`src/rtl/cpu_pkg.sv`:
```
// -----------------------------------------------------------------------------
// cpu_pkg
// Shared definitions for the 8-bit CPU control path: opcode values, T-state
// encodings, default instruction/opcode widths and the control-word layout
// used between the microcode decoder and the sequencer.
// No ports (package).
// -----------------------------------------------------------------------------
package cpu_pkg;

    localparam int IW_DEFAULT  = 8;
    localparam int OPW_DEFAULT = 4;

    // Opcodes (upper nibble of the instruction register)
    localparam logic [3:0] OP_NOP = 4'h0;
    localparam logic [3:0] OP_LDA = 4'h1;
    localparam logic [3:0] OP_ADD = 4'h2;
    localparam logic [3:0] OP_SUB = 4'h3;
    localparam logic [3:0] OP_STA = 4'h4;
    localparam logic [3:0] OP_LDI = 4'h5;
    localparam logic [3:0] OP_JMP = 4'h6;
    localparam logic [3:0] OP_JC  = 4'h7;
    localparam logic [3:0] OP_JZ  = 4'h8;
    localparam logic [3:0] OP_OUT = 4'hE;
    localparam logic [3:0] OP_HLT = 4'hF;

    // T-state encodings; 5 and 6 are never entered
    typedef enum logic [2:0] {
        T0     = 3'd0,
        T1     = 3'd1,
        T2     = 3'd2,
        T3     = 3'd3,
        T4     = 3'd4,
        T_HALT = 3'd7
    } tstate_t;

    // Control-word bit positions
    localparam int CW_PC_OUT     = 0;
    localparam int CW_PC_INC     = 1;
    localparam int CW_PC_LOAD    = 2;
    localparam int CW_MAR_LOAD   = 3;
    localparam int CW_RAM_OUT    = 4;
    localparam int CW_RAM_WRITE  = 5;
    localparam int CW_IR_LOAD    = 6;
    localparam int CW_IR_OUT     = 7;
    localparam int CW_A_LOAD     = 8;
    localparam int CW_A_OUT      = 9;
    localparam int CW_B_LOAD     = 10;
    localparam int CW_ALU_OUT    = 11;
    localparam int CW_ALU_SUB    = 12;
    localparam int CW_FLAGS_LOAD = 13;
    localparam int CW_OUT_LOAD   = 14;
    localparam int CW_W          = 15;

    typedef logic [CW_W-1:0] ctrl_word_t;

    function automatic ctrl_word_t cw_mask(input int idx);
        return ctrl_word_t'(1) << idx;
    endfunction

    // Strobes that change register/RAM state; these are the ones a
    // single-step debugger must be able to hold off.
    localparam ctrl_word_t LOAD_MASK =
        cw_mask(CW_PC_INC)   | cw_mask(CW_PC_LOAD) | cw_mask(CW_MAR_LOAD) |
        cw_mask(CW_RAM_WRITE) | cw_mask(CW_IR_LOAD) | cw_mask(CW_A_LOAD)   |
        cw_mask(CW_B_LOAD)   | cw_mask(CW_FLAGS_LOAD) | cw_mask(CW_OUT_LOAD);

endpackage

```
`src/rtl/control_sequencer_if.sv`:
```
// -----------------------------------------------------------------------------
// control_sequencer_if
// Bundle between the microsequencer and the CPU datapath.
//   master (sequencer): reads ir_q, carry_flag, zero_flag; drives every
//                       control strobe, halted and the debug tstate.
//   slave  (datapath):  the mirror image.
// -----------------------------------------------------------------------------
interface control_sequencer_if
    import cpu_pkg::*;
#(
    parameter int IW = IW_DEFAULT
);
    logic [IW-1:0] ir_q;
    logic          carry_flag;
    logic          zero_flag;

    logic pc_out;
    logic pc_inc;
    logic pc_load;
    logic mar_load;
    logic ram_out;
    logic ram_write;
    logic ir_load;
    logic ir_out;
    logic a_load;
    logic a_out;
    logic b_load;
    logic alu_out;
    logic alu_sub;
    logic flags_load;
    logic out_load;
    logic halted;
    logic [2:0] tstate;

    modport master (
        input  ir_q, carry_flag, zero_flag,
        output pc_out, pc_inc, pc_load, mar_load, ram_out, ram_write,
               ir_load, ir_out, a_load, a_out, b_load, alu_out, alu_sub,
               flags_load, out_load, halted, tstate
    );

    modport slave (
        output ir_q, carry_flag, zero_flag,
        input  pc_out, pc_inc, pc_load, mar_load, ram_out, ram_write,
               ir_load, ir_out, a_load, a_out, b_load, alu_out, alu_sub,
               flags_load, out_load, halted, tstate
    );

endinterface

```
`src/rtl/microcode_decoder.sv`:
```
// -----------------------------------------------------------------------------
// microcode_decoder
// Purely combinational microcode ROM: maps {opcode, tstate, flags} to the
// control word for the current cycle, plus done (instruction finishes at the
// end of this cycle) and halt_req (enter HALT at the end of this cycle).
// Ports:
//   opcode     in  OPW  opcode field of the IR (only meaningful in T2..T4)
//   tstate     in  3    current T-state
//   carry_flag in  1    registered carry, used by JC
//   zero_flag  in  1    registered zero, used by JZ
//   cw         out CW_W control word (bit layout in cpu_pkg)
//   done       out 1    last micro-step of the instruction
//   halt_req   out 1    HLT decoded in T2
// -----------------------------------------------------------------------------
module microcode_decoder
    import cpu_pkg::*;
#(
    parameter int OPW = OPW_DEFAULT
)(
    input  logic [OPW-1:0] opcode,
    input  tstate_t        tstate,
    input  logic           carry_flag,
    input  logic           zero_flag,
    output ctrl_word_t     cw,
    output logic           done,
    output logic           halt_req
);

    localparam ctrl_word_t M_PC_OUT     = cw_mask(CW_PC_OUT);
    localparam ctrl_word_t M_PC_INC     = cw_mask(CW_PC_INC);
    localparam ctrl_word_t M_PC_LOAD    = cw_mask(CW_PC_LOAD);
    localparam ctrl_word_t M_MAR_LOAD   = cw_mask(CW_MAR_LOAD);
    localparam ctrl_word_t M_RAM_OUT    = cw_mask(CW_RAM_OUT);
    localparam ctrl_word_t M_RAM_WRITE  = cw_mask(CW_RAM_WRITE);
    localparam ctrl_word_t M_IR_LOAD    = cw_mask(CW_IR_LOAD);
    localparam ctrl_word_t M_IR_OUT     = cw_mask(CW_IR_OUT);
    localparam ctrl_word_t M_A_LOAD     = cw_mask(CW_A_LOAD);
    localparam ctrl_word_t M_A_OUT      = cw_mask(CW_A_OUT);
    localparam ctrl_word_t M_B_LOAD     = cw_mask(CW_B_LOAD);
    localparam ctrl_word_t M_ALU_OUT    = cw_mask(CW_ALU_OUT);
    localparam ctrl_word_t M_ALU_SUB    = cw_mask(CW_ALU_SUB);
    localparam ctrl_word_t M_FLAGS_LOAD = cw_mask(CW_FLAGS_LOAD);
    localparam ctrl_word_t M_OUT_LOAD   = cw_mask(CW_OUT_LOAD);

    always_comb begin
        cw       = '0;
        done     = 1'b0;
        halt_req = 1'b0;

        case (tstate)
            T0: cw = M_PC_OUT | M_MAR_LOAD;
            T1: cw = M_RAM_OUT | M_IR_LOAD | M_PC_INC;

            T2: begin
                case (opcode)
                    OP_LDA, OP_ADD, OP_SUB, OP_STA: cw = M_IR_OUT | M_MAR_LOAD;
                    OP_LDI: begin
                        cw   = M_IR_OUT | M_A_LOAD;
                        done = 1'b1;
                    end
                    OP_JMP: begin
                        cw   = M_IR_OUT | M_PC_LOAD;
                        done = 1'b1;
                    end
                    // Conditional jumps always drive the target; only the
                    // PC load depends on the flag.
                    OP_JC: begin
                        cw   = M_IR_OUT | (carry_flag ? M_PC_LOAD : '0);
                        done = 1'b1;
                    end
                    OP_JZ: begin
                        cw   = M_IR_OUT | (zero_flag ? M_PC_LOAD : '0);
                        done = 1'b1;
                    end
                    OP_OUT: begin
                        cw   = M_A_OUT | M_OUT_LOAD;
                        done = 1'b1;
                    end
                    OP_HLT:  halt_req = 1'b1;
                    default: done = 1'b1;
                endcase
            end

            T3: begin
                case (opcode)
                    OP_LDA: begin
                        cw   = M_RAM_OUT | M_A_LOAD;
                        done = 1'b1;
                    end
                    OP_ADD, OP_SUB: cw = M_RAM_OUT | M_B_LOAD;
                    OP_STA: begin
                        cw   = M_A_OUT | M_RAM_WRITE;
                        done = 1'b1;
                    end
                    // Reached only if ir_q changed mid-instruction: bail out.
                    default: done = 1'b1;
                endcase
            end

            T4: begin
                done = 1'b1;
                case (opcode)
                    OP_ADD: cw = M_ALU_OUT | M_A_LOAD | M_FLAGS_LOAD;
                    OP_SUB: cw = M_ALU_OUT | M_A_LOAD | M_FLAGS_LOAD | M_ALU_SUB;
                    default: cw = '0;
                endcase
            end

            default: cw = '0;
        endcase
    end

endmodule

```
`src/rtl/control_sequencer.sv`:
```
// -----------------------------------------------------------------------------
// control_sequencer
// Microsequencer FSM for the 8-bit CPU. Steps T0..T4, ends each instruction
// as soon as its last micro-step has run, and parks in HALT on HLT until rst.
// Ports:
//   clk   in  1  positive-edge clock
//   rst   in  1  asynchronous active-high reset; also forces every control
//                output and halted low while high
//   step  in  1  (only with SINGLE_STEP_EN) advance enable, one clk wide
//   bus   control_sequencer_if.master: ir_q/flags in, strobes/halted/tstate out
// Build option: define SINGLE_STEP_EN to add the step input; otherwise the
// FSM advances on every clk edge.
// -----------------------------------------------------------------------------
module control_sequencer
    import cpu_pkg::*;
#(
    parameter int IW  = IW_DEFAULT,
    parameter int OPW = OPW_DEFAULT
)(
    input  logic clk,
    input  logic rst,
`ifdef SINGLE_STEP_EN
    input  logic step,
`endif
    control_sequencer_if.master bus
);

    tstate_t         state;
    tstate_t         next_state;
    logic [OPW-1:0]  opcode;
    ctrl_word_t      cw;
    ctrl_word_t      gate_mask;
    ctrl_word_t      cw_live;
    logic            done;
    logic            halt_req;
    logic            advance;
    logic            unused_operand;

    assign opcode = bus.ir_q[IW-1:IW-OPW];
    // Operand bits are routed to the bus by the IR itself, not by us.
    assign unused_operand = ^bus.ir_q[IW-OPW-1:0];

    microcode_decoder #(
        .OPW(OPW)
    ) u_decoder (
        .opcode    (opcode),
        .tstate    (state),
        .carry_flag(bus.carry_flag),
        .zero_flag (bus.zero_flag),
        .cw        (cw),
        .done      (done),
        .halt_req  (halt_req)
    );

`ifdef SINGLE_STEP_EN
    assign advance   = step;
    // Bus drivers stay live so the stalled cycle can be inspected; only
    // state-changing strobes wait for the step pulse.
    assign gate_mask = step ? '1 : ~LOAD_MASK;
`else
    assign advance   = 1'b1;
    assign gate_mask = '1;
`endif

    always_ff @(posedge clk or posedge rst) begin
        if (rst) begin
            state <= T0;
        end else if (advance) begin
            state <= next_state;
        end
    end

    always_comb begin
        next_state = state;
        case (state)
            T0:     next_state = T1;
            T1:     next_state = T2;
            T2, T3: begin
                if (halt_req) begin
                    next_state = T_HALT;
                end else if (done) begin
                    next_state = T0;
                end else begin
                    next_state = tstate_t'(state + 3'd1);
                end
            end
            T4:     next_state = T0;
            T_HALT: next_state = T_HALT;
            default: next_state = T0;   // 5/6 recover to fetch
        endcase
    end

    // rst gates outputs combinationally so nothing strobes before the
    // asynchronous state reset has propagated.
    assign cw_live = cw & gate_mask & {CW_W{~rst}};

    assign bus.pc_out     = cw_live[CW_PC_OUT];
    assign bus.pc_inc     = cw_live[CW_PC_INC];
    assign bus.pc_load    = cw_live[CW_PC_LOAD];
    assign bus.mar_load   = cw_live[CW_MAR_LOAD];
    assign bus.ram_out    = cw_live[CW_RAM_OUT];
    assign bus.ram_write  = cw_live[CW_RAM_WRITE];
    assign bus.ir_load    = cw_live[CW_IR_LOAD];
    assign bus.ir_out     = cw_live[CW_IR_OUT];
    assign bus.a_load     = cw_live[CW_A_LOAD];
    assign bus.a_out      = cw_live[CW_A_OUT];
    assign bus.b_load     = cw_live[CW_B_LOAD];
    assign bus.alu_out    = cw_live[CW_ALU_OUT];
    assign bus.alu_sub    = cw_live[CW_ALU_SUB];
    assign bus.flags_load = cw_live[CW_FLAGS_LOAD];
    assign bus.out_load   = cw_live[CW_OUT_LOAD];

    assign bus.halted = (state == T_HALT) & ~rst;
    assign bus.tstate = state;

endmodule

```
`src/flat_wrapper.sv`:
```
// flat-port wrapper written by rule: the top's interface ports become plain ports
module control_sequencer_flat import cpu_pkg::*;
#(
    parameter int IW  = IW_DEFAULT,
    parameter int OPW = OPW_DEFAULT
)
  (clk, rst, bus_ir_q, bus_carry_flag, bus_zero_flag, bus_pc_out, bus_pc_inc, bus_pc_load, bus_mar_load, bus_ram_out, bus_ram_write, bus_ir_load, bus_ir_out, bus_a_load, bus_a_out, bus_b_load, bus_alu_out, bus_alu_sub, bus_flags_load, bus_out_load, bus_halted, bus_tstate);
  control_sequencer_if #(.IW(IW)) bus_i ();
  input  logic clk;
  input  logic rst;
  input wire logic [$bits(bus_i.ir_q)-1:0] bus_ir_q;
  input wire logic [$bits(bus_i.carry_flag)-1:0] bus_carry_flag;
  input wire logic [$bits(bus_i.zero_flag)-1:0] bus_zero_flag;
  output wire logic [$bits(bus_i.pc_out)-1:0] bus_pc_out;
  output wire logic [$bits(bus_i.pc_inc)-1:0] bus_pc_inc;
  output wire logic [$bits(bus_i.pc_load)-1:0] bus_pc_load;
  output wire logic [$bits(bus_i.mar_load)-1:0] bus_mar_load;
  output wire logic [$bits(bus_i.ram_out)-1:0] bus_ram_out;
  output wire logic [$bits(bus_i.ram_write)-1:0] bus_ram_write;
  output wire logic [$bits(bus_i.ir_load)-1:0] bus_ir_load;
  output wire logic [$bits(bus_i.ir_out)-1:0] bus_ir_out;
  output wire logic [$bits(bus_i.a_load)-1:0] bus_a_load;
  output wire logic [$bits(bus_i.a_out)-1:0] bus_a_out;
  output wire logic [$bits(bus_i.b_load)-1:0] bus_b_load;
  output wire logic [$bits(bus_i.alu_out)-1:0] bus_alu_out;
  output wire logic [$bits(bus_i.alu_sub)-1:0] bus_alu_sub;
  output wire logic [$bits(bus_i.flags_load)-1:0] bus_flags_load;
  output wire logic [$bits(bus_i.out_load)-1:0] bus_out_load;
  output wire logic [$bits(bus_i.halted)-1:0] bus_halted;
  output wire logic [$bits(bus_i.tstate)-1:0] bus_tstate;
  assign bus_i.ir_q = bus_ir_q;
  assign bus_i.carry_flag = bus_carry_flag;
  assign bus_i.zero_flag = bus_zero_flag;
  assign bus_pc_out = bus_i.pc_out;
  assign bus_pc_inc = bus_i.pc_inc;
  assign bus_pc_load = bus_i.pc_load;
  assign bus_mar_load = bus_i.mar_load;
  assign bus_ram_out = bus_i.ram_out;
  assign bus_ram_write = bus_i.ram_write;
  assign bus_ir_load = bus_i.ir_load;
  assign bus_ir_out = bus_i.ir_out;
  assign bus_a_load = bus_i.a_load;
  assign bus_a_out = bus_i.a_out;
  assign bus_b_load = bus_i.b_load;
  assign bus_alu_out = bus_i.alu_out;
  assign bus_alu_sub = bus_i.alu_sub;
  assign bus_flags_load = bus_i.flags_load;
  assign bus_out_load = bus_i.out_load;
  assign bus_halted = bus_i.halted;
  assign bus_tstate = bus_i.tstate;
  control_sequencer #(.IW(IW), .OPW(OPW)) u_core (.clk(clk), .rst(rst), .bus(bus_i));
endmodule
```
`config.mk`:
```
export PLATFORM = asap7
export DESIGN_NAME = control_sequencer_flat
export DESIGN_NICKNAME = d
export VERILOG_FILES = /design/src/rtl/cpu_pkg.sv /design/src/rtl/control_sequencer_if.sv /design/src/rtl/microcode_decoder.sv /design/src/rtl/control_sequencer.sv /design/src/flat_wrapper.sv
export SDC_FILE = /design/constraint.sdc
export NUM_CORES = 1
export LEC_CHECK = 0
export BUFFER_PORTS_ARGS = -buffer_cell BUFx2_ASAP7_75t_R
export CAP_MARGIN = 20
export CORE_AREA = 1 1 5.1 5.3
export CORNER = BC
export CTS_BUF_LIST = BUFx8_ASAP7_75t_R
export CTS_CLUSTER_DIAMETER = 25
export CTS_CLUSTER_SIZE = 12
export DETAILED_ROUTE_END_ITERATION = 10
export DIE_AREA = 0 0 6.1 6.3
export GPL_TIMING_DRIVEN = 0
export PLACE_DENSITY_LB_ADDON = 0.1
export SLEW_MARGIN = 20
export SYNTH_ARGS = -nofsm -noshare
export SYNTH_HDL_FRONTEND = slang
export SYNTH_SLANG_ARGS = --single-unit
```
`constraint.sdc`:
```
# times in ps, capacitances in fF
create_clock -name clk -period 222 [get_ports clk]
set_input_delay 55.5 -clock clk [delete_from_list [all_inputs] [get_ports clk]]
set_output_delay 55.5 -clock clk [all_outputs]
set_load 0.5 [all_outputs]
```
[After elaboration in Yosys (flattened, before gate mapping)]
Index checks and enable logic that the tools add are counted.
Operators by class
  bitwise operators: 3
  muxes and demuxes: 14
  reductions and logical operators: 5
  equal/unequal tests: 15
  add/subtract/negate cells: 1
Operators with widths (count)
  case mux 15 bit (6 select lines): 1
  case mux 15 bit (5 select lines): 1
  case mux 11 bit (3 select lines): 1
  case mux 14 bit (2 select lines): 1
  equality test 4 x 3 -> 1 bit, second input constant: 4
  bitwise AND 15 bit: 1
  equality test 4 bit, second input constant: 3
  2-to-1 mux 3 bit: 4
  case mux 3 bit (4 select lines): 1
  equality test 4 x 2 -> 1 bit, second input constant: 2
  equality test 3 x 2 -> 1 bit, second input constant: 2
  equality test 3 bit, second input constant: 2
  OR reduction 5 bit: 1
  equality test 4 x 1 -> 1 bit, second input constant: 1
  2-to-1 mux 1 bit: 4
  OR reduction 2 bit: 2
  OR reduction 4 bit: 1
  adder 3 x 1 -> 3 bit, second input constant: 1
  equality test 3 x 1 -> 1 bit, second input constant: 1
  zero test 3 bit: 1
  case mux 1 bit (3 select lines): 1
  bitwise AND 1 bit: 1
  inverter 1 bit: 1
Storage, ports and cells
  register bits after elaboration: 3
  word-level logic and storage cells: 39
  input bits: 12
  output and inout bits: 19

[Longest topological paths before layout]
  depth in word-level cells: 7
  depth in mapped cells: 5
  mapped depth without buffers: 4

[By module]
Synthesis repeated with hierarchy kept, for this count alone.
Second synthesis, totals
  cells, all modules: 91
  area, all modules: 9.608 µm²
By module, submodules not included
  microcode_decoder: sequential area each 0.000 µm², area each 5.161 µm², instances 1, cells each 52
  control_sequencer: sequential area each 1.137 µm², area each 4.447 µm², instances 1, cells each 39

[Worst setup path before layout]
Ideal clock, no wire load.
  path kind: input -> output
  start point: in bus_ir_q[6]
  end point: out bus_alu_sub
  buffers on the path: 1
  path slack: 28.0 ps
  stages on the path: 5
  required time: 166.5 ps
  arrival time: 138.5 ps
  cells stage by stage: BUFx6f NOR2x1 AND2x2 AND4x2 AND2x4
Between the ends
  cells in the longest elaborated chain, start to end: 4
  elaborated cells on any way between the ends: 5
  those cells by class: 2 x eq/ne; 2 x mux; 1 x bitwise
Ends and longest elaborated chain
  start, declared: RTL line flat_wrapper.sv:11  | input wire logic [$bits(bus_i.ir_q)-1:0] bus_ir_q;
  equality test 4 x 2 -> 1 bit: RTL line microcode_decoder.sv:102  | case (opcode)
  case mux 14 bit (2 select lines) (*): RTL line microcode_decoder.sv:102
  case mux 15 bit (5 select lines) (*): RTL line microcode_decoder.sv:50  | case (tstate)
  bitwise AND 15 bit (*): RTL line control_sequencer.sv:95  | assign cw_live = cw & gate_mask & {CW_W{~rst}};
  end, declared: RTL line flat_wrapper.sv:26  | output wire logic [$bits(bus_i.alu_sub)-1:0] bus_alu_sub;
Mark *: on every way between the ends. The rest lies on a longest branch, timed or not.

[Final worst setup path]
  start point: reg u_core.state[2] (netlist: u_core.bus.tstate[2])
  end point: out bus_ram_write
Between the ends
  cells in the longest elaborated chain, start to end: 3
  elaborated cells on any way between the ends: 7
  those cells by class: 4 x eq/ne; 1 x mux; 1 x bitwise; 1 x reduce/logical
Ends and longest elaborated chain
  start, declared: RTL line control_sequencer.sv:28  | tstate_t state;
  start signal, assigned: RTL line control_sequencer.sv:69  | state <= next_state;
  equality test 3 bit, or another cell as far along: RTL line microcode_decoder.sv:50
  case mux 15 bit (5 select lines) (*): RTL line microcode_decoder.sv:50
  bitwise AND 15 bit (*): RTL line control_sequencer.sv:95
  end, declared: RTL line flat_wrapper.sv:19  | output wire logic [$bits(bus_i.ram_write)-1:0] bus_ram_write;
Marked as above.

==> impl_metrics.sql <==
INSERT INTO impl_metrics (metric_group, metric, value, unit) VALUES
('routing', 'via_per_inst', '5.45', ''),
('sta', 'rsz0062_at_grt', 'yes', ''),
('yosys', 'area_share_of_the_largest_cell_type_after_synthesis', '15.6', '%'),
('routing', 'routed_wl', '180', 'µm'),
('yosys', 'synthDistinctLibCells', '27', ''),
('yosys', 'synth_top_cells_by_area', 'DFFASRHQNx1_ASAP7_75t_R, AND3x1_ASAP7_75t_R, OA211x2_ASAP7_75t_R, AND2x2_ASAP7_75t_R, BUFx6f_ASAP7_75t_R', ''),
('clocking', 'ctsHtreeMaxLevel', '1', ''),
('yosys', 'fraction_of_the_mapped_netlist_area_in_compound_gates', '17.4', '%'),
('run_status', 'status', 'finished, violations left', ''),
('clocking', 'clock-root-buffer', 'BUFx8_ASAP7_75t_R', ''),
('sta', 'slew_viol_final', '0', ''),
('placed_design', 'place_congestion', '0.469', ''),
('power', 'ir_worst_vdd', '11.4', 'mV'),
('setup_path', 'cp.arrival', '177', 'ps'),
('sta', 'postLayoutSetupSlackWorst', '-10.9', 'ps'),
('floorplan', 'rows', '15', ''),
('routing', 'detail_route.iter0.violations', '5', ''),
('sta', 'fin_crit', '233', 'ps'),
('floorplan', 'die_span_in_y', '6.30', 'µm'),
('setup_path', 'worst-path-max-fanout', '5', ''),
('layout', 'layout.cell_area.non_filler', '11.8', 'µm²'),
('routing', 'postRouteAntennaNets', '0', ''),
('floorplan', 'boundaryPins', '31', ''),
('placed_design', 'dpl_worst_slack', '-0.802', 'ps'),
('clocking', 'tritoncts', 'built', ''),
('power', 'power.density', '28200', 'nW/µm²'),
('routing', 'detailedRoute.firstPassIterationCount', '2', ''),
('sta', 'slew-limit-headroom', '91.4', '%'),
('setup_path', 'endpoint_kind', 'output port', ''),
('yosys', 'synth_simple_gate_area_share', '42.5', '%'),
('placed_design', 'place_inst', '125', ''),
('clocking', 'cts_max_path_buffers', '2', ''),
('yosys', 'synthesis.area_per_instance', '0.106', 'µm²'),
('global_routing', 'pin_count_of_the_biggest_net_entering_global_routing', '11', ''),
('yosys', 'synth_adder_area_share', '0', '%'),
('clocking', 'cts.sinks', '3', ''),
('layout', 'final_core_util', '72.1', '%'),
('yosys', 'synth_async_sr_flop_share', '100', '%'),
('yosys', 'synthXorXnorAreaFrac', '4.39', '%'),
('floorplan', 'core_area', '16.4', 'µm²'),
('yosys', 'yosysTopAreaCell', 'DFFASRHQNx1_ASAP7_75t_R', ''),
('layout', 'stdcell_count', '138', ''),
('sta', 'setup_viol', '3', ''),
('yosys', 'ys_seq_area_share', '15.6', '%'),
('sta', 'final_setup_skew', '0.643', 'ps'),
('yosys', 'synth-main-ff-cell', 'DFFASRHQNx1_ASAP7_75t_R', ''),
('hold_path', 'type_of_the_most_critical_hold_path', 'primary input to asynchronous set/reset pin', ''),
('layout', 'antennaDiodeCount', '0', ''),
('floorplan', 'design.die.area', '38.4', 'µm²'),
('routing', 'detailroute.via_count', '752', ''),
('setup_path', 'critical_path_required', '167', 'ps'),
('clocking', 'hold_buffers', '0', ''),
('power', 'leakage_power_total', '8.54', 'nW'),
('global_routing', 'global_router_s_overall_resource_usage', '6.10', '%'),
('layout', 'fillerInstances', '105', ''),
('yosys', 'ys_ff_latch', '3', ''),
('flow_run', 'max-cap-violations', '0', ''),
('power', 'power.total', '0.333', 'mW'),
('layout', 'area_growth_syn_to_layout', '61.9', '%'),
('sta', 'period_share', '105', '%'),
('run_status', 'failed_checks', 'negative setup slack', ''),
('floorplan', 'floorplan.initialDensity', '44.5', '%'),
('sta', 'hold-worst-slack', '31.3', 'ps'),
('sta', 'hold_viol', '0', ''),
('yosys', 'synth.top_cells.by_count', 'AND3x1_ASAP7_75t_R, INVx1_ASAP7_75t_R, AND2x2_ASAP7_75t_R', ''),
('floorplan', 'horizontal_die_dimension', '6.10', 'µm'),
('placed_design', 'placement.io_buffers', '24', ''),
('yosys', 'syn_inst', '69', ''),
('routing', 'wl_per_cell', '1.30', 'µm'),
('sta', 'timing.fmax', '4.29', 'GHz'),
('yosys', 'ys_warn_count', '1', '');
## layer usage
layer  global-route usage [%]  part of all wire, %  up-vias  wire length, µm
M4                       3.56                   14       12               26
M2                       12.9                   34      388               62
M3                       10.2                   45       44               81
M6                          0                    0        0                0
M7                          0                    0        -                0
M5                       3.81                  5.6        0               10
M1                          -                    -      308                -
## final timing paths
| path | startpoint | to | slack (ps) | cells after the start |
|---|---|---|---|---|
| hold / removal | rst | u_core.bus.tstate[2] | 31 | 2 |
| max in group asynchronous | rst | u_core.bus.tstate[0] | 179 | 2 |
| hold reg to reg | u_core.bus.tstate[1] | u_core.bus.tstate[2] | 79 | 3 |
| setup reg to reg | u_core.bus.tstate[0] | u_core.bus.tstate[1] | 75 | 5 |
| min in group clk | bus_ir_q[6] | u_core.bus.tstate[2] | 73 | 4 |
| setup / recovery | u_core.bus.tstate[2] | bus_ram_write | -11 | 6 |
## final cells by class
cell class | count | area [µm²] | area share, %
multi-input combinational | 46 | 4.81 | 40.7
timing repair buffer | 33 | 2.70 | 22.8
sequential | 3 | 1.14 | 9.62
buffer | 8 | 0.991 | 8.38
tap | 30 | 0.875 | 7.40
inverter | 11 | 0.612 | 5.18
clock buffer | 3 | 0.525 | 4.44
tie | 3 | 0.131 | 1.11
clock inverter | 1 | 0.0437 | 0.370
## what timing repair did
| item | 4_1_cts | 5_1_grt |
|---|---|---|
| pin swaps | 5 | 5 |
| resized for setup | 13 | 2 |
| setup buffers | 6 | 3 |
| setup endpoints to repair | 4 | 7 |
## kinds of logic after synthesis
group,after synthesis
AOI/OAI and AO/OA,12
other,1
DFF,3
and+or+nand+nor,32
xor gates and xnor gates,2
buffers and inverters,19
## cell usage in the layout (no fill, tap or decap), types with 2 or more instances in the layout
cell,instances
BUFx2_ASAP7_75t_R,23
INVx2_ASAP7_75t_R,3
INVx1_ASAP7_75t_R,7
TIEHIx1_ASAP7_75t_R,3
AND2x2_ASAP7_75t_R,4
AO21x1_ASAP7_75t_R,2
BUFx8_ASAP7_75t_R,3
AND2x4_ASAP7_75t_R,2
NAND2x1_ASAP7_75t_R,2
AND3x1_ASAP7_75t_R,7
DFFASRHQNx1_ASAP7_75t_R,3
NOR2x1_ASAP7_75t_R,3
AND4x1_ASAP7_75t_R,2
XNOR2x2_ASAP7_75t_R,2
BUFx3_ASAP7_75t_R,10
OA211x2_ASAP7_75t_R,4
AND4x2_ASAP7_75t_R,2
OA21x2_ASAP7_75t_R,4
OR3x1_ASAP7_75t_R,3
BUFx6f_ASAP7_75t_R,7
AND5x1_ASAP7_75t_R,2
## report_power, final
group          internal, mW  switching [mW]
registers            0.0319         0.00730
logic                 0.130          0.0886
clock network        0.0617          0.0139
## critical path: stages, from the launching register on
cell                     delay, ps
DFFASRHQNx1_ASAP7_75t_R         41
BUFx6f_ASAP7_75t_R              17
INVx5_ASAP7_75t_R                5
OR5x1_ASAP7_75t_R               37
OR4x1_ASAP7_75t_R               29
INVx2_ASAP7_75t_R                6
BUFx3_ASAP7_75t_R               11
(Power assumes the default switching activity.)
